**src/rtl/clock_step_ctrl.sv**
```systemverilog
// clock_step_ctrl
//   Run-time selectable slow-clock generator for pacing the student core.
//   Produces a 50%-duty registered slow clock (clk_div) and a one-cycle tick
//   that coincides with every clk_div rising edge. Two debounced buttons
//   toggle run/pause and single-step one slow period at a time.
//
// Parameters
//   DIV_MAX          board-clock cycles per slow period at rate_sel = 0
//   NRATE_BITS       width of rate_sel
//   RATE_SHIFT       right-shift of DIV_MAX applied per rate step
//   DEBOUNCE_CYCLES  consecutive stable cycles needed to accept a button level
//
// Ports
//   clk          in   board clock
//   reset        in   synchronous, active-high
//   rate_sel     in   divide-rate select, D = DIV_MAX >> (RATE_SHIFT*rate_sel), min 2
//   btn_run      in   raw button, active-high; each press toggles run/pause
//   btn_step     in   raw button, active-high; each press in pause runs one period
//   clk_div      out  registered slow clock, high D/2 cycles, low D - D/2 cycles
//   tick         out  one-cycle pulse with every clk_div rising edge
//   running      out  1 while free-running
//   cycle_count  out  slow rising edges since reset (only with CYCLE_COUNT_EN)
//
// Optional feature
//   `define CYCLE_COUNT_EN adds the cycle_count port and its 32-bit counter.

module clock_step_ctrl #(
    parameter int DIV_MAX         = 100000000,
    parameter int NRATE_BITS      = 2,
    parameter int RATE_SHIFT      = 2,
    parameter int DEBOUNCE_CYCLES = 500000
) (
    input  logic                  clk,
    input  logic                  reset,
    input  logic [NRATE_BITS-1:0] rate_sel,
    input  logic                  btn_run,
    input  logic                  btn_step,
    output logic                  clk_div,
    output logic                  tick,
    output logic                  running
`ifdef CYCLE_COUNT_EN
    ,
    output logic [31:0]           cycle_count
`endif
);

    // The period counter must hold the largest divisor, which is never below 2.
    localparam int D_MAX   = (DIV_MAX < 2) ? 2 : DIV_MAX;
    localparam int CNT_W   = $clog2(D_MAX + 1);
    localparam int DB_W    = (DEBOUNCE_CYCLES < 2) ? 1 : $clog2(DEBOUNCE_CYCLES);
    localparam logic [DB_W-1:0] DB_LAST = DB_W'(DEBOUNCE_CYCLES - 1);

    typedef enum logic [1:0] {
        S_RUN   = 2'd0,
        S_PAUSE = 2'd1,
        S_STEP  = 2'd2
    } state_t;

    // Divisor for a rate select, saturated at the low end so the slow clock
    // always has at least one high and one low cycle.
    function automatic logic [CNT_W-1:0] divisor(input logic [NRATE_BITS-1:0] sel);
        logic [31:0] d;
        d = 32'(DIV_MAX) >> (RATE_SHIFT * int'(sel));
        if (d < 32'd2) begin
            d = 32'd2;
        end
        return CNT_W'(d);
    endfunction

    // ------------------------------------------------------------------
    // Button path: bit 0 = run, bit 1 = step
    // ------------------------------------------------------------------
    logic [1:0] btn_raw;
    logic [1:0] sync_p0;
    logic [1:0] sync_p1;
    logic [1:0] press;

    assign btn_raw = {btn_step, btn_run};

    // Stage p0/p1: two-flop synchroniser for the asynchronous buttons.
    always_ff @(posedge clk) begin
        if (reset) begin
            sync_p0 <= 2'b00;
            sync_p1 <= 2'b00;
        end else begin
            sync_p0 <= btn_raw;
            sync_p1 <= sync_p0;
        end
    end

    for (genvar i = 0; i < 2; i++) begin : g_debounce
        logic            lvl_q;
        logic            lvl_d1_q;
        logic [DB_W-1:0] stable_cnt_q;

        // A new level is accepted only after it has persisted for
        // DEBOUNCE_CYCLES consecutive cycles; any return to the current
        // level restarts the count.
        always_ff @(posedge clk) begin
            if (reset) begin
                lvl_q        <= 1'b0;
                lvl_d1_q     <= 1'b0;
                stable_cnt_q <= '0;
            end else begin
                lvl_d1_q <= lvl_q;
                if (sync_p1[i] == lvl_q) begin
                    stable_cnt_q <= '0;
                end else if (stable_cnt_q == DB_LAST) begin
                    lvl_q        <= sync_p1[i];
                    stable_cnt_q <= '0;
                end else begin
                    stable_cnt_q <= stable_cnt_q + DB_W'(1);
                end
            end
        end

        // Rising edge of the debounced level only; releases are silent.
        assign press[i] = lvl_q & ~lvl_d1_q;
    end

    logic run_press;
    logic step_press;

    assign run_press  = press[0];
    assign step_press = press[1];

    // ------------------------------------------------------------------
    // Period generator and run/pause/step control
    // ------------------------------------------------------------------
    state_t           state_q;
    state_t           state_d;
    logic             start_q;       // first edge after reset begins a period
    logic             pause_req_q;
    logic             pause_req_d;
    logic             resume_req_q;
    logic             resume_req_d;
    logic [CNT_W-1:0] cnt_q;
    logic [CNT_W-1:0] cnt_d;
    logic [CNT_W-1:0] div_q;         // divisor latched at the period start
    logic [CNT_W-1:0] half;
    logic             at_last;
    logic             at_fall;
    logic             wrap;
    logic             fall;
    logic             park;
    logic             clk_div_d;
    logic             tick_d;

    assign half    = div_q >> 1;
    assign at_last = (cnt_q == div_q - CNT_W'(1));
    assign at_fall = (cnt_q == half - CNT_W'(1));

    always_comb begin
        state_d      = state_q;
        pause_req_d  = pause_req_q;
        resume_req_d = resume_req_q;
        wrap         = 1'b0;
        fall         = 1'b0;
        park         = 1'b0;

        case (state_q)
            S_RUN: begin
                // Step presses are meaningless while free-running.
                if (run_press) begin
                    pause_req_d = 1'b1;
                end
                if (start_q || at_last) begin
                    wrap = 1'b1;
                end else if (at_fall) begin
                    fall = 1'b1;
                    // Pausing on the falling edge leaves clk_div resting low.
                    if (pause_req_q) begin
                        state_d     = S_PAUSE;
                        pause_req_d = 1'b0;
                    end
                end
            end

            S_PAUSE: begin
                park = 1'b1;
                // Run has priority over a simultaneous step press.
                if (run_press) begin
                    state_d = S_RUN;
                    wrap    = 1'b1;
                    park    = 1'b0;
                end else if (step_press) begin
                    state_d = S_STEP;
                    wrap    = 1'b1;
                    park    = 1'b0;
                end
            end

            S_STEP: begin
                // Extra step presses are dropped; a run press is remembered
                // and honoured when the stepped period ends.
                if (run_press) begin
                    resume_req_d = 1'b1;
                end
                if (at_last) begin
                    resume_req_d = 1'b0;
                    if (resume_req_q || run_press) begin
                        state_d = S_RUN;
                        wrap    = 1'b1;
                    end else begin
                        state_d = S_PAUSE;
                        park    = 1'b1;
                    end
                end else if (at_fall) begin
                    fall = 1'b1;
                end
            end

            default: begin
                state_d = S_RUN;
                wrap    = 1'b1;
            end
        endcase
    end

    always_comb begin
        cnt_d     = cnt_q + CNT_W'(1);
        clk_div_d = clk_div;
        tick_d    = 1'b0;
        if (wrap) begin
            cnt_d     = '0;
            clk_div_d = 1'b1;
            tick_d    = 1'b1;
        end else if (park) begin
            cnt_d     = '0;
            clk_div_d = 1'b0;
        end else if (fall) begin
            clk_div_d = 1'b0;
        end
    end

    always_ff @(posedge clk) begin
        if (reset) begin
            state_q      <= S_RUN;
            start_q      <= 1'b1;
            pause_req_q  <= 1'b0;
            resume_req_q <= 1'b0;
            cnt_q        <= '0;
            clk_div      <= 1'b0;
            tick         <= 1'b0;
        end else begin
            state_q      <= state_d;
            start_q      <= 1'b0;
            pause_req_q  <= pause_req_d;
            resume_req_q <= resume_req_d;
            cnt_q        <= cnt_d;
            clk_div      <= clk_div_d;
            tick         <= tick_d;
        end
    end

    // The divisor is sampled only when a period starts, so a rate change
    // never shortens or glitches the period in flight. It needs no reset:
    // the first edge after reset is always a period start that loads it.
    always_ff @(posedge clk) begin
        if (wrap) begin
            div_q <= divisor(rate_sel);
        end
    end

    assign running = (state_q == S_RUN);

`ifdef CYCLE_COUNT_EN
    logic [31:0] cycle_cnt_q;

    always_ff @(posedge clk) begin
        if (reset) begin
            cycle_cnt_q <= 32'd0;
        end else if (tick) begin
            cycle_cnt_q <= cycle_cnt_q + 32'd1;
        end
    end

    assign cycle_count = cycle_cnt_q;
`endif

endmodule

```
**config.mk**
```make
export PLATFORM = asap7
export DESIGN_NAME = clock_step_ctrl
export DESIGN_NICKNAME = d
export VERILOG_FILES = /design/src/rtl/clock_step_ctrl.sv
export SDC_FILE = /design/constraint.sdc
export NUM_CORES = 1
export LEC_CHECK = 0
export ABC_AREA = 0
export BUFFER_PORTS_ARGS = -buffer_cell BUFx4_ASAP7_75t_R
export CAP_MARGIN = 5
export CORE_MARGIN = 1
export CORE_UTILIZATION = 65
export CORNER = BC
export CTS_CLUSTER_SIZE = 16
export DETAILED_ROUTE_END_ITERATION = 8
export PLACE_DENSITY = 0.84
export SYNTH_ARGS = -nofsm -noshare
export SYNTH_HDL_FRONTEND = slang
export SYNTH_SLANG_ARGS = --single-unit
export TNS_END_PERCENT = 10
```
**constraint.sdc**
```tcl
# times in ps, capacitances in fF
create_clock -name clk -period 755 [get_ports clk]
set_input_delay 113.25 -clock clk [delete_from_list [all_inputs] [get_ports clk]]
set_output_delay 113.25 -clock clk [all_outputs]
set_load 5 [all_outputs]
```
After elaboration in Yosys (flattened, before gate mapping)
Cells that the tools add are included.
{ "op_classes": {"bitwise_logic": 6, "n_reduce_logical": 12, "order_cmp": 1, "shift": 1, "add_sub_neg": 5, "n_mux": 34, "n_eq_ne": 13} }
{ "ops": {"columns": ["op", "count"], "rows": [
  ["27-bit equality test", 2],
  ["19-bit by 1-bit adder with 19-bit output (second input constant)", 2],
  ["19-bit equality test (second input constant)", 2],
  ["32-bit by 2-bit less-than comparator with 1-bit output (second input constant)", 1],
  ["27-bit by 3-bit right shift with 32-bit output (first input constant)", 1],
  ["27-bit by 1-bit adder with 27-bit output (second input constant)", 1],
  ["26-bit by 1-bit subtractor with 27-bit output (second input constant)", 1],
  ["27-bit by 1-bit subtractor with 27-bit output (second input constant)", 1],
  ["1-bit two-way mux", 24],
  ["2-bit two-way mux", 6],
  ["3-bit OR reduction", 3],
  ["2-bit one-hot mux with 3 select lines", 1],
  ["2-bit AND reduction", 3],
  ["5-bit AND reduction", 1],
  ["2-bit by 1-bit != test with 1-bit output (second input constant)", 2],
  ["2-bit != test (second input constant)", 2],
  ["1-bit NOT", 4],
  ["1-bit one-hot mux with 2 select lines", 2],
  ["3-bit != test (second input constant)", 1],
  ["1-bit one-hot mux with 3 select lines", 1],
  ["3-bit nonzero test", 1],
  ["1-bit bitwise AND", 2],
  ["1-bit equality test", 2],
  ["2-bit by 1-bit equality test with 1-bit output (second input constant)", 1],
  ["other kinds (4)", 5]
]} }
{ "totals": {"output_inout_bits": 3, "wordCells": 88, "inputBits": 6, "ff_bits": 107} }

Depth between registers and ports, before layout
Gate-level depths: netlist of the first run.
{ "logic_depth": {"ltp_word": 8, "ltp_mapped": 11, "depth_no_buf": 7} }

Worst setup path after synthesis of the first run
Ideal clock, no wire load.
{ "synth_path": {"path_type": "reg2reg", "startpoint": "register cnt_q[2]", "endpoint": "register cnt_q[26]", "setup_time_ps": 14.9, "stages_incl_launch_ff": 10, "path_buffers": 2, "required_ps": 740.1, "arrival_time_ps": 289.9, "path_slack_ps": 450.1, "period_less_slack_ps": 304.9, "cell_sequence": "DFFHQNx1 > BUFx6f > OR5x1 > OR5x1 > OR5x1 > BUFx3 > OR3x1 > OR4x1 > XOR2x2 > AND2x4"} }
{ "synth_via": {"elab_chain_cells": 5, "elab_cells_between_ends": 9, "classes_between": "add/sub: 1; eq/ne: 1; mux: 5; reduce/logical: 2"} }
{ "synth_lines": {"columns": ["item", "line", "text"], "rows": [
  ["start, declared", "137", "logic [CNT_W-1:0] cnt_q;"],
  ["start signal, assigned", "250", "cnt_q <= cnt_d;"],
  ["27-bit equality test", "150", "assign at_last = (cnt_q == div_q - CNT_W'(1));"],
  ["1-bit logical OR", "167", "if (start_q || at_last) begin"],
  ["1-bit two-way mux", "167", null],
  ["1-bit one-hot mux with 3 select lines", "161", "case (state_q)"],
  ["3-bit OR reduction (no line)", null, null]
]} }
Parallel ways exist; a longest one is shown, timed or not.
A chain may end at the register's enable or synchronous reset.

Final worst setup path of the first run
{ "layout_path": {"startpoint": "register div_q[7]", "endpoint": "register cnt_q[1]"} }
{ "layout_via": {"elab_chain_cells": 6, "elab_cells_between_ends": 9, "classes_between": "add/sub: 1; eq/ne: 1; mux: 5; reduce/logical: 2"} }
{ "layout_lines": {"columns": ["item", "line", "text"], "rows": [
  ["start, declared", "139", "logic [CNT_W-1:0] div_q;"],
  ["start signal, assigned", "261", "div_q <= divisor(rate_sel);"],
  ["27-bit by 1-bit subtractor with 27-bit output *", "150", null],
  ["27-bit equality test *", "150", null],
  ["1-bit logical OR", "167", null],
  ["1-bit two-way mux", "167", null],
  ["1-bit one-hot mux with 3 select lines", "161", null],
  ["3-bit OR reduction (no line) *", null, null]
]} }
Every way passes the cells marked *; elsewhere a longest branch is shown, timed or not.

==> results of run 1 <==
[area by class of cell]
cell class / count / area (um2) / share of cell area
tap: 74 / 2.16 / 0.0298
sequential: 90 / 26.2 / 0.363
inverter: 37 / 1.62 / 0.0224
multi-input combinational: 373 / 39.6 / 0.547
timing repair buffer: 8 / 0.816 / 0.0113
clock inverter: 4 / 0.627 / 0.00867
clock buffer: 12 / 1.33 / 0.0183
[synthesized netlist by cell type]
library cell	number
AOI21x1	8
OA22x2	1
AND4x1	11
OA211x2	14
BUFx2	23
NOR3x1	2
OR3x1	37
AND5x1	3
AO21x1	12
INVx1	37
BUFx3	1
NAND3x1	3
OAI21x1	22
OA21x2	6
DFFHQNx1	90
OR4x1	14
BUFx6f	1
XOR2x2	28
XNOR2x2	22
OR5x1	12
NOR2x1	16
AND2x2	30
OR2x2	20
NAND2x1	46
AO31x2	1
OA221x2	1
AOI221x1	1
AND3x1	57
AO22x1	1
AND2x4	1
AO32x1	2
AO221x1	2
[worst reg2reg max path, stage delays in order, from the launching register on]
cell      delay (ps)
DFFHQNx1          69
XNOR2x2           36
OR5x1             32
OR4x1             27
AO221x1           24
OR5x1             38
AND3x1            59
AND2x2            49
[flip-flops by register name, indices dropped and copies added (netlist names)]
| signal | flops |
|---|---|
| g_debounce.stable_cnt_q | 38 |
| cnt_q | 27 |
| div_q | 10 |
| g_debounce.lvl_d1_q | 2 |
| g_debounce.lvl_q | 2 |
| state_q | 2 |
| sync_p0 | 2 |
| sync_p1 | 2 |
| clk_div | 1 |
| pause_req_q | 1 |
| resume_req_q | 1 |
| start_q | 1 |
| tick | 1 |
[layout by cell type (no fill, tap or decap), types with 2 or more instances in the layout]
master,n
AND2x2,30
AND3x1,57
AND4x1,11
AND5x1,3
AO21x1,12
AO221x1,2
AO32x1,2
AOI21x1,8
BUFx2,9
BUFx4,8
BUFx4f,2
DFFHQNx1,90
INVx1,37
INVx5,3
NAND2x1,46
NAND3x1,3
NOR2x1,16
NOR3x1,2
OA211x2,14
OA21x2,6
OAI21x1,22
OR2x2,20
OR3x1,37
OR4x1,14
OR5x1,12
XNOR2x2,22
XOR2x2,28
[worst max path at each step]
stage / slack [ps] / start / to / cells after the start
3_5_place_dp: 423 / div_q[7] / cnt_q[1] / 7
2_1_floorplan: 450 / cnt_q[2] / cnt_q[26] / 9
4_1_cts: 424 / div_q[7] / cnt_q[18] / 7
5_1_grt: 412 / div_q[7] / cnt_q[2] / 6
3_3_place_gp: 432 / div_q[7] / cnt_q[20] / 7
6_report: 421 / div_q[7] / cnt_q[1] / 7
[metrics by stage]
stage,instance area [um2],setup WS (ps),util,total power (uW)
CTS,72.3,424,0.706,392
global route,72.3,412,0.706,401
floorplan,69.3,450,-,278
global placement,70.4,432,0.687,282
detailed placement,70.4,423,0.687,283
finish,72.3,421,0.706,391
[power breakdown]
| part | internal, uW | switching, uW | leakage (uW) |
|---|---|---|---|
| logic | 43.2 | 31.2 | 0.0298 |
| registers | 188 | 14.8 | 0.0147 |
| clock network | 45.9 | 68.3 | 0.00140 |
[per-layer routing]
| layer | vias up | global-route usage |
|---|---|---|
| M3 | 199 | 0.178 |
| M7 | - | 0 |
| M6 | 0 | 0 |
| M4 | 18 | 0.0225 |
| M5 | 0 | 0.0216 |
| M1 | 1798 | - |
| M2 | 2325 | 0.210 |
[kinds of logic after synthesis]
logic type | after synthesis | synth area share
xor+xnor | 50 | 0.116
flops | 90 | 0.379
compound gates | 71 | 0.119
simple gates | 252 | 0.336
buf+inv | 62 | 0.0509
==> qor.txt, run 1 <==
Worst path bufs/invs: 0
DP Cell Count: 582
CP Max Fanout: 27
Inserted Diodes: 0
Hold Path Class: register to register
Avg Inst Size Synth: 0.132 um2
Synth Register Bits: 90
WP data arrival: 384 ps
WL M3: 518 um
RSZ-0062 raised after global routing: no
Nets: 525
Fin cells: 598
Final setup TNS: 0 ps
Max rail drop VDD: 1680 uV
GRT Util Overall: 0.0884
GRT Residual Overflow: 0
Worst Hold Endpoint: sync_p1[1]
Clk buf depth: 2
Hold Path Origin: sync_p0[1]
WHS: 31.1 ps
Max-slew violation count: 0
Yosys warnings: 1
CP max-delay cell: DFFHQNx1
Clock sinks: 90
Most used cell, CP: OR5x1
Cts hold-fix bufs: 0
GPL Wtd Cong: 0.556
Detailed Routing Iterations Pass 1: 4
CTS tree: built
Pwr/cell area: 5410 mW/mm2
M2 WL: 440 um
CP Data Required Time: 806 ps
Die Y: 12.3 um
Reg2reg path depth: 7
Register area share after synthesis: 0.379
Most area-hungry cell type in the Yosys netlist: DFFHQNx1
Post-synthesis cell type count: 32
Max transition margin: 0.545
Status: complete, no violations
Crit start category: register
Initial core utilization: 0.676
Vias: 4340
R2R Path End: cnt_q[1]
P&R area growth vs syn: 4.35%
Share of cells above drive strength 1: 0.282
DR iter-0 viols: 102
Largest net degree at the start of global routing: 28
Hold Fails Final Rpt: 0
Crit path kind: register to register
Post-detailed-route count of antenna-violating nets: 0
Actual slew at the worst max-slew pin: 146 ps
M4 wire len: 70 um
Final setup viols: 0
H-tree depth: 3
Final worst-path cycle share: 0.442
Worst-path clk slew: 35 ps
FP Rows: 37
Core region area: 102 um2
Root buffer cell: BUFx2
I/O pins: 9
Top Family by Delay on Critical Path: simple AND/OR/NAND/NOR gates
First-pass GRT wire length: 1790 um
Synthesized cell area: 69.3 um2
Postcts setup bufs: 0
Max cap viols: 0
Fill count: 519
Vias in the first global route: 4046
DPL Wire Length: 780 um
Top Metal Used: M5
Syn Nets: 531
Max Freq: 3000 MHz
Crit-path max cell delay: 69 ps
FF-to-FF setup slack: 421 ps
# resized after CTS: 0
Reg-to-reg critical path startpoint: div_q[7]
Die width: 12.3 um
Cell count of the worst hold path: 1
Total CTS buffers: 9
Die area: 152 um2
Drt drc: 0
Clock skew: 6.14 ps
Leakage power: 0.0459 uW
Min cycle time layout: 334 ps
Area fraction of the dominant cell type after synthesis: 0.379
WL/cell: 1.75 um
Post-Route WL: 1050 um
Synth area leaders: DFFHQNx1 (38%), AND3x1 (7.2%), XOR2x2 (6.5%)
Clock Latency Late Sink: 51 ps
Vias per inst: 7.26
Crit. End Element: register
PortBufs: 8
Gate Count Post-Synth: 525
Crit-path cells: XNOR2x2, OR5x1, OR4x1, AO221x1, OR5x1, AND3x1, AND2x2
Power figures use the tool's default switching activity.
==> run 2: changes to the inputs <==
--- a/config.mk
+++ b/config.mk
@@ -5,15 +5,15 @@
 export SDC_FILE = /design/constraint.sdc
 export NUM_CORES = 1
 export LEC_CHECK = 0
-export ABC_AREA = 0
+export ABC_AREA = 1
 export BUFFER_PORTS_ARGS = -buffer_cell BUFx4_ASAP7_75t_R
 export CAP_MARGIN = 5
 export CORE_MARGIN = 1
-export CORE_UTILIZATION = 65
+export CORE_UTILIZATION = 63
 export CORNER = BC
 export CTS_CLUSTER_SIZE = 16
 export DETAILED_ROUTE_END_ITERATION = 8
-export PLACE_DENSITY = 0.84
+export PLACE_DENSITY = 0.82
 export SYNTH_ARGS = -nofsm -noshare
 export SYNTH_HDL_FRONTEND = slang
 export SYNTH_SLANG_ARGS = --single-unit
==> constraint.sdc (replaced) <==
# times in ps, capacitances in fF
create_clock -name clk -period 340 [get_ports clk]
set_input_delay 51 -clock clk [delete_from_list [all_inputs] [get_ports clk]]
set_output_delay 51 -clock clk [all_outputs]
set_load 5 [all_outputs]
==> run 2 against run 1 <==
Worst setup slack lost 390 ps; routed wire length grew 23%; register-to-register slack lost 390 ps; critical path depth grew 4; final cell count grew 30%; global-route usage grew 0.57 points; clock skew shrank 2.8 ps; clock-buffer cell count grew 2; non-clock buffer count grew 7.
==> qor.txt, run 2 <==
Status: complete, no violations (unchanged)
Total CTS buffers: 9 (unchanged)
Cts hold-fix bufs: 0 (unchanged)
Clock sinks: 90 (unchanged)
Gate Count Post-Synth: 682 (was 525)
Die Y: 13.4 um (was 12.3 um)
Actual slew at the worst max-slew pin: 86.4 ps (was 146 ps)
P&R area growth vs syn: 6.90% (was 4.35%)
Most frequent cells in the layout: INVx1 (111), DFFHQNx1 (90), NAND2x1 (89) (was DFFHQNx1 (90), AND3x1 (57), NAND2x1 (46))
Inserted Diodes: 0 (unchanged)
Most common cell after layout, fill and taps aside: INVx1 (was DFFHQNx1)
H-tree depth: 3 (unchanged)
Final Util: 0.698 (was 0.706)
Synthesized cell area: 82.0 um2 (was 69.3 um2)
Yosys warnings: 1 (unchanged)
Max transition margin: 0.730 (was 0.545)
Crit start category: register (unchanged)
Initial core utilization: 0.653 (was 0.676)
R2R Path End: cnt_q[1] (unchanged)
Die area: 180 um2 (was 152 um2)
Comb pwr share: 0.289 (was 0.191)
Post-Route WL: 1280 um (was 1050 um)
Clock Latency Late Sink: 49 ps (was 51 ps)
First-pass GRT wire length: 2230 um (was 1790 um)
Pint: 786 uW (was 277 uW)
Postcts setup bufs: 0 (unchanged)
Synth Register Bits: 90 (unchanged)
GPL Wtd Cong: 0.551 (was 0.556)
Hold Path Class: input pin to register (was register to register)
Reg2reg path depth: 11 (was 7)
Detailed Routing Iterations Pass 1: 5 (was 4)
Post-synthesis cell type count: 32 (unchanged)
Switching Share: 0.334 (was 0.292)
Die width: 13.4 um (was 12.3 um)
DR iter-0 viols: 127 (was 102)
Register name with the most flops: g_debounce.stable_cnt_q (unchanged)
Sequential power share: 0.383 (was 0.517)
GRT Residual Overflow: 0 (unchanged)
Max rail drop VDD: 3940 uV (was 1680 uV)
Pwr/cell area: 13500 mW/mm2 (was 5410 mW/mm2)
Count leader, synth: INVx1 (was DFFHQNx1)
CP Max Fanout: 27 (unchanged)
WL/cell: 1.65 um (was 1.75 um)
Hold Path Origin: reset (was sync_p0[1])
Max-slew violation count: 0 (unchanged)
Async set or reset register ratio after synthesis: 0 (unchanged)
PortBufs: 8 (unchanged)
Min cycle time layout: 307 ps (was 334 ps)
Syn Nets: 688 (was 531)
Worst Hold Endpoint: start_q (was sync_p1[1])
WP data arrival: 348 ps (was 384 ps)
Worst-path clk slew: 22 ps (was 35 ps)
Avg Inst Size Synth: 0.120 um2 (was 0.132 um2)
Core region area: 126 um2 (was 102 um2)
Crit path kind: register to register (unchanged)
Final setup viols: 0 (unchanged)
Synth area leaders: DFFHQNx1 (32%), NAND2x1 (9.5%), NOR2x1 (7.8%) (was DFFHQNx1 (38%), AND3x1 (7.2%), XOR2x2 (6.5%))
Largest net degree at the start of global routing: 30 (was 28)
Area fraction of the dominant cell type after synthesis: 0.320 (was 0.379)
Post-detailed-route count of antenna-violating nets: 0 (unchanged)
Cell count of the worst hold path: 1 (unchanged)
Most area-hungry cell type in the Yosys netlist: DFFHQNx1 (unchanged)
GRT Util Overall: 0.0940 (was 0.0884)
Clk buf depth: 2 (unchanged)
Psw: 394 uW (was 114 uW)
Clock power share: 0.328 (was 0.292)
RSZ-0062 raised after global routing: no (unchanged)
Nets: 696 (was 525)
Commonest cells post-synth: INVx1 (111), DFFHQNx1 (90), NAND2x1 (89) (was DFFHQNx1 (90), AND3x1 (57), NAND2x1 (46))
Largest register FFs: 38 (unchanged)
Final worst-path cycle share: 0.904 (was 0.442)
FF-to-FF setup slack: 33 ps (was 421 ps)
Final setup TNS: 0 ps (unchanged)
# resized after CTS: 0 (unchanged)
Vias in the first global route: 5078 (was 4046)
Crit. End Element: register (unchanged)
Root buffer cell: BUFx4 (was BUFx2)
DPL Wire Length: 998 um (was 780 um)
Drt drc: 0 (unchanged)
Vias: 5242 (was 4340)
CP Data Required Time: 381 ps (was 806 ps)
Share of cells above drive strength 1: 0.173 (was 0.282)
Clock skew: 3.37 ps (was 6.14 ps)
I/O pins: 9 (unchanged)
Worst Setup SP: div_q[4] (was div_q[7])
Register area share after synthesis: 0.320 (was 0.379)
Max cap viols: 0 (unchanged)
Leakage power: 0.0546 uW (was 0.0459 uW)
Hold Fails Final Rpt: 0 (unchanged)
Max Freq: 3250 MHz (was 3000 MHz)
WHS: 12.0 ps (was 31.1 ps)
Most common flop cell mapped by yosys: DFFHQNx1 (unchanged)
FP Rows: 41 (was 37)
CTS tree: built (unchanged)
Vias per inst: 6.75 (was 7.26)
Reg-to-reg critical path startpoint: div_q[4] (was div_q[7])
Largest registers: g_debounce.stable_cnt_q x38, cnt_q x27, div_q x10 (unchanged)
[run 2: changes by cell type after synthesis, sizes merged, moves of 13 or more]
cell | previous run | this run
NOR2 | 16 | 76
XNOR2 | 22 | 8
OAI21 | 22 | 35
AO21 | 12 | 29
AOI21 | 8 | 21
NAND2 | 46 | 93
OR2 | 20 | 7
OR3 | 37 | 1
NAND3 | 3 | 36
INV | 37 | 113
[run 2: power groups by stage]
stage | clock network (uW) | logic [uW] | registers, uW
2_1_floorplan | 0 | 326 | 453
3_3_place_gp | 0 | 334 | 468
3_5_place_dp | 0 | 338 | 469
4_1_cts | 389 | 340 | 452
5_1_grt | 400 | 354 | 454
6_report | 387 | 341 | 452
[run 2: metal layers]
| layer | wire (um) | vias up | track usage |
|---|---|---|---|
| M5 | 25 | 0 | 0.0259 |
| M6 | 0 | 0 | 0 |
| M1 | - | 2193 | - |
| M7 | 0 | - | 0 |
| M2 | 492 | 2851 | 0.199 |
| M3 | 702 | 179 | 0.212 |
| M4 | 62 | 19 | 0.0167 |
[run 2: cell families (layout without fill, tap and decap cells)]
kind of cell,count (synthesis),count (layout),share of synthesized area
AND/OR/NAND/NOR,328,328,0.401
buffers and inverters,131,144,0.0809
AO/OA/AOI/OAI,96,96,0.125
flip-flops,90,90,0.320
XOR/XNOR,37,37,0.0726
[run 2: worst max path at each step]
stage	to	slack, ps	cells past startpoint
final	cnt_q[1]	33	11
after global routing	cnt_q[3]	21	11
after CTS	div_q[22]	34	12
after detailed placement	div_q[22]	33	12
after global placement	cnt_q[25]	38	11
after floorplan	cnt_q[7]	60	11
[run 2: area by class of cell]
type / instances / area (um2)
multi-input cells: 461 / 49.1
fillers: 633 / 37.9
flip-flops and latches: 90 / 26.2
inverters: 113 / 4.99
clock buffers: 14 / 2.78
well taps: 82 / 2.39
repair buffers: 15 / 1.49
clock inverters: 2 / 0.642
[run 2: stage by stage]
stage	instances	area (um2)	power (uW)	setup slack (ps)
floorplan	682	82.0	778	60.3
global placement	761	84.2	802	37.9
detailed placement	761	84.2	807	33.3
CTS	777	87.6	1180	34.3
global route	777	87.6	1210	21.5
finish	777	87.6	1180	32.7
[run 2: critical path, cell delays in order, from the launching register on]
cell,delay [ps]
DFFHQNx1,61
NAND2x1,37
NOR2x2,22
NAND3x1,15
NAND2x1,16
XOR2x2,30
NOR2x1,11
NAND3x1,19
OAI21x1,14
OAI21x1,17
BUFx6f,23
AND4x1,26
==> run 3: changes to the inputs <==
--- a/config.mk
+++ b/config.mk
@@ -13,7 +13,7 @@
 export CORNER = BC
 export CTS_CLUSTER_SIZE = 16
 export DETAILED_ROUTE_END_ITERATION = 8
-export PLACE_DENSITY = 0.82
+export PLACE_DENSITY = 0.79
 export SYNTH_ARGS = -nofsm -noshare
 export SYNTH_HDL_FRONTEND = slang
 export SYNTH_SLANG_ARGS = --single-unit
==> run 3 against run 2 <==
Worst hold slack worse by 1.1 ps; sequential power barely moved; non-clock buffer count grew 1; combinational power barely moved; maximum frequency decreased by 2.1%; design area down 0.57%; critical path type unchanged.
==> qor.txt, run 3 (synthesis results as in run 2) <==
Status: complete, no violations (unchanged)
# resized after CTS: 0 (unchanged)
Max rail drop VDD: 3660 uV (was 3940 uV)
RSZ-0062 raised after global routing: no (unchanged)
Final setup viols: 0 (unchanged)
Register name with the most flops: g_debounce.stable_cnt_q (unchanged)
Die area: 180 um2 (unchanged)
Crit path capture: cnt_q[1] (unchanged)
Postcts setup bufs: 0 (unchanged)
Design Area, Final: 87.1 um2 (was 87.6 um2)
Final worst-path cycle share: 0.923 (was 0.904)
PortBufs: 8 (unchanged)
GRT Util Overall: 0.0933 (was 0.0940)
Crit. End Element: register (unchanged)
I/O pins: 9 (unchanged)
M2 WL: 489 um (was 492 um)
Final WS setup: 26.0 ps (was 32.7 ps)
Most common cell after layout, fill and taps aside: INVx1 (unchanged)
CP max-delay cell: DFFHQNx1 (unchanged)
FP Rows: 41 (unchanged)
Detailed Routing Iterations Pass 1: 3 (was 5)
Reg-to-reg critical path startpoint: div_q[4] (unchanged)
Vias: 5164 (was 5242)
WL M3: 703 um (was 702 um)
Hold Fails Final Rpt: 0 (unchanged)
Initial core utilization: 0.653 (unchanged)
M4 wire len: 64 um (was 62 um)
CP Max Fanout: 20 (was 27)
Leakage power: 0.0540 uW (was 0.0546 uW)
Crit-path cells: NAND2x1, NOR2x2, NAND3x1, NAND2x1, XOR2x2, NOR2x1, NAND3x1, OAI21x1, OAI21x1, BUFx3, AND4x1 (was NAND2x1, NOR2x2, NAND3x1, NAND2x1, XOR2x2, NOR2x1, NAND3x1, OAI21x1, OAI21x1, BUFx6f, AND4x1)
Vias per inst: 6.64 (was 6.75)
R2R Path End: cnt_q[1] (unchanged)
CTS tree: built (unchanged)
Nets: 697 (was 696)
Clk buf depth: 2 (unchanged)
Die width: 13.4 um (unchanged)
GRT Residual Overflow: 0 (unchanged)
Post-detailed-route count of antenna-violating nets: 0 (unchanged)
Max transition margin: 0.729 (was 0.730)
H-tree depth: 3 (unchanged)
CP Data Required Time: 380 ps (was 381 ps)
Reg2reg path depth: 11 (unchanged)
Core region area: 126 um2 (unchanged)
DR iter-0 viols: 57 (was 127)
Largest net degree at the start of global routing: 32 (was 30)
Cts hold-fix bufs: 0 (unchanged)
DPL Wire Length: 1010 um (was 998 um)
Crit path kind: register to register (unchanged)
GPL Wtd Cong: 0.571 (was 0.551)
FF-to-FF setup slack: 26 ps (was 33 ps)
Vias in the first global route: 5123 (was 5078)
Max-slew violation count: 0 (unchanged)
Worst-path clk slew: 23 ps (was 22 ps)
WL/cell: 1.65 um (about the same)
Sequential Area: 26.2 um2 (unchanged)
Min cycle time layout: 314 ps (was 307 ps)
Hold Path Class: input pin to register (unchanged)
Root buffer cell: BUFx4 (unchanged)
Inserted Diodes: 0 (unchanged)
Clock sinks: 90 (unchanged)
Largest register FFs: 38 (unchanged)
Worst Setup SP: div_q[4] (unchanged)
P&R area growth vs syn: 6.30% (was 6.90%)
Max Freq: 3190 MHz (was 3250 MHz)
Fill count: 653 (was 633)
Total CTS buffers: 9 (unchanged)
Actual slew at the worst max-slew pin: 86.6 ps (was 86.4 ps)
WP data arrival: 354 ps (was 348 ps)
Drt drc: 0 (unchanged)
Max cap viols: 0 (unchanged)
Final setup TNS: 0 ps (unchanged)
Crit-path max cell delay: 61 ps (about the same)
Clock Latency Late Sink: 51 ps (was 49 ps)
Area occupied by multi-input gates: 49.1 um2 (unchanged)
Crit start category: register (unchanged)
Post-DP Area: 84.2 um2 (about the same)
Pwr/cell area: 12900 mW/mm2 (was 13500 mW/mm2)
Die Y: 13.4 um (unchanged)
Clock skew: 4.92 ps (was 3.37 ps)
Largest registers: g_debounce.stable_cnt_q x38, cnt_q x27, div_q x10 (unchanged)
Pre-CTS WS: 31.0 ps (was 33.3 ps)
Final total power: 1120 uW (was 1180 uW)
Share of cells above drive strength 1: 0.174 (was 0.173)
DP Cell Count: 762 (was 761)
Fin cells: 778 (was 777)
First-pass GRT wire length: 2200 um (was 2230 um)
Post-Route WL: 1280 um (about the same)
Most frequent cells in the layout: INVx1 (111), DFFHQNx1 (90), NAND2x1 (89) (unchanged)
-- run 3: cell count changes in the layout (fill, tap and decap cells not counted) --
cell / delta
BUFx12: +1
BUFx24: -2
BUFx3: +2
BUFx6f: -1
INVx6: +1
-- run 3: cell type report --
cell class | instances | area share
inverter | 113 | 0.0572
multi-input combinational | 461 | 0.563
tap | 82 | 0.0274
sequential | 90 | 0.301
clock inverter | 3 | 0.00870
clock buffer | 13 | 0.0246
timing repair buffer | 16 | 0.0174
-- run 3: worst min path at each step --
stage,startpoint,end,cells after the start
finish,reset,start_q,1
global route,reset,start_q,1
CTS,reset,start_q,1
detailed placement,sync_p0[1],sync_p1[1],1
global placement,sync_p0[0],sync_p1[0],1
floorplan,sync_p0[0],sync_p1[0],1
-- run 3: metal layers --
layer  track usage  part of all wire
M7               0                 0
M6               0                 0
M5          0.0233             0.018
M4          0.0225             0.050
M3           0.212              0.55
M2           0.192              0.38
-- run 3: critical path, delay by kind of cell (launching register included) --
family | cells | cell delay [ps]
xor gates and xnor gates | 1 | 30
AOI/OAI and AO/OA | 2 | 29
and+or+nand+nor | 7 | 148
buffers and inverters | 1 | 27
DFF | 1 | 61
-- run 3: where the power goes --
part | internal [uW] | leakage [uW] | switching [uW]
sequential | 422 | 0.0147 | 30.6
clock | 177 | 0.00220 | 153
combinational | 133 | 0.0371 | 207
total | 731 | 0.0540 | 391
-- run 3: per-stage QoR --
step                      utilization  hold slack, ps
after global placement          0.671            33.0
final                           0.694            10.9
after CTS                       0.694            9.79
after global routing            0.694            8.21
after floorplan                     -            32.8
after detailed placement        0.671            33.3
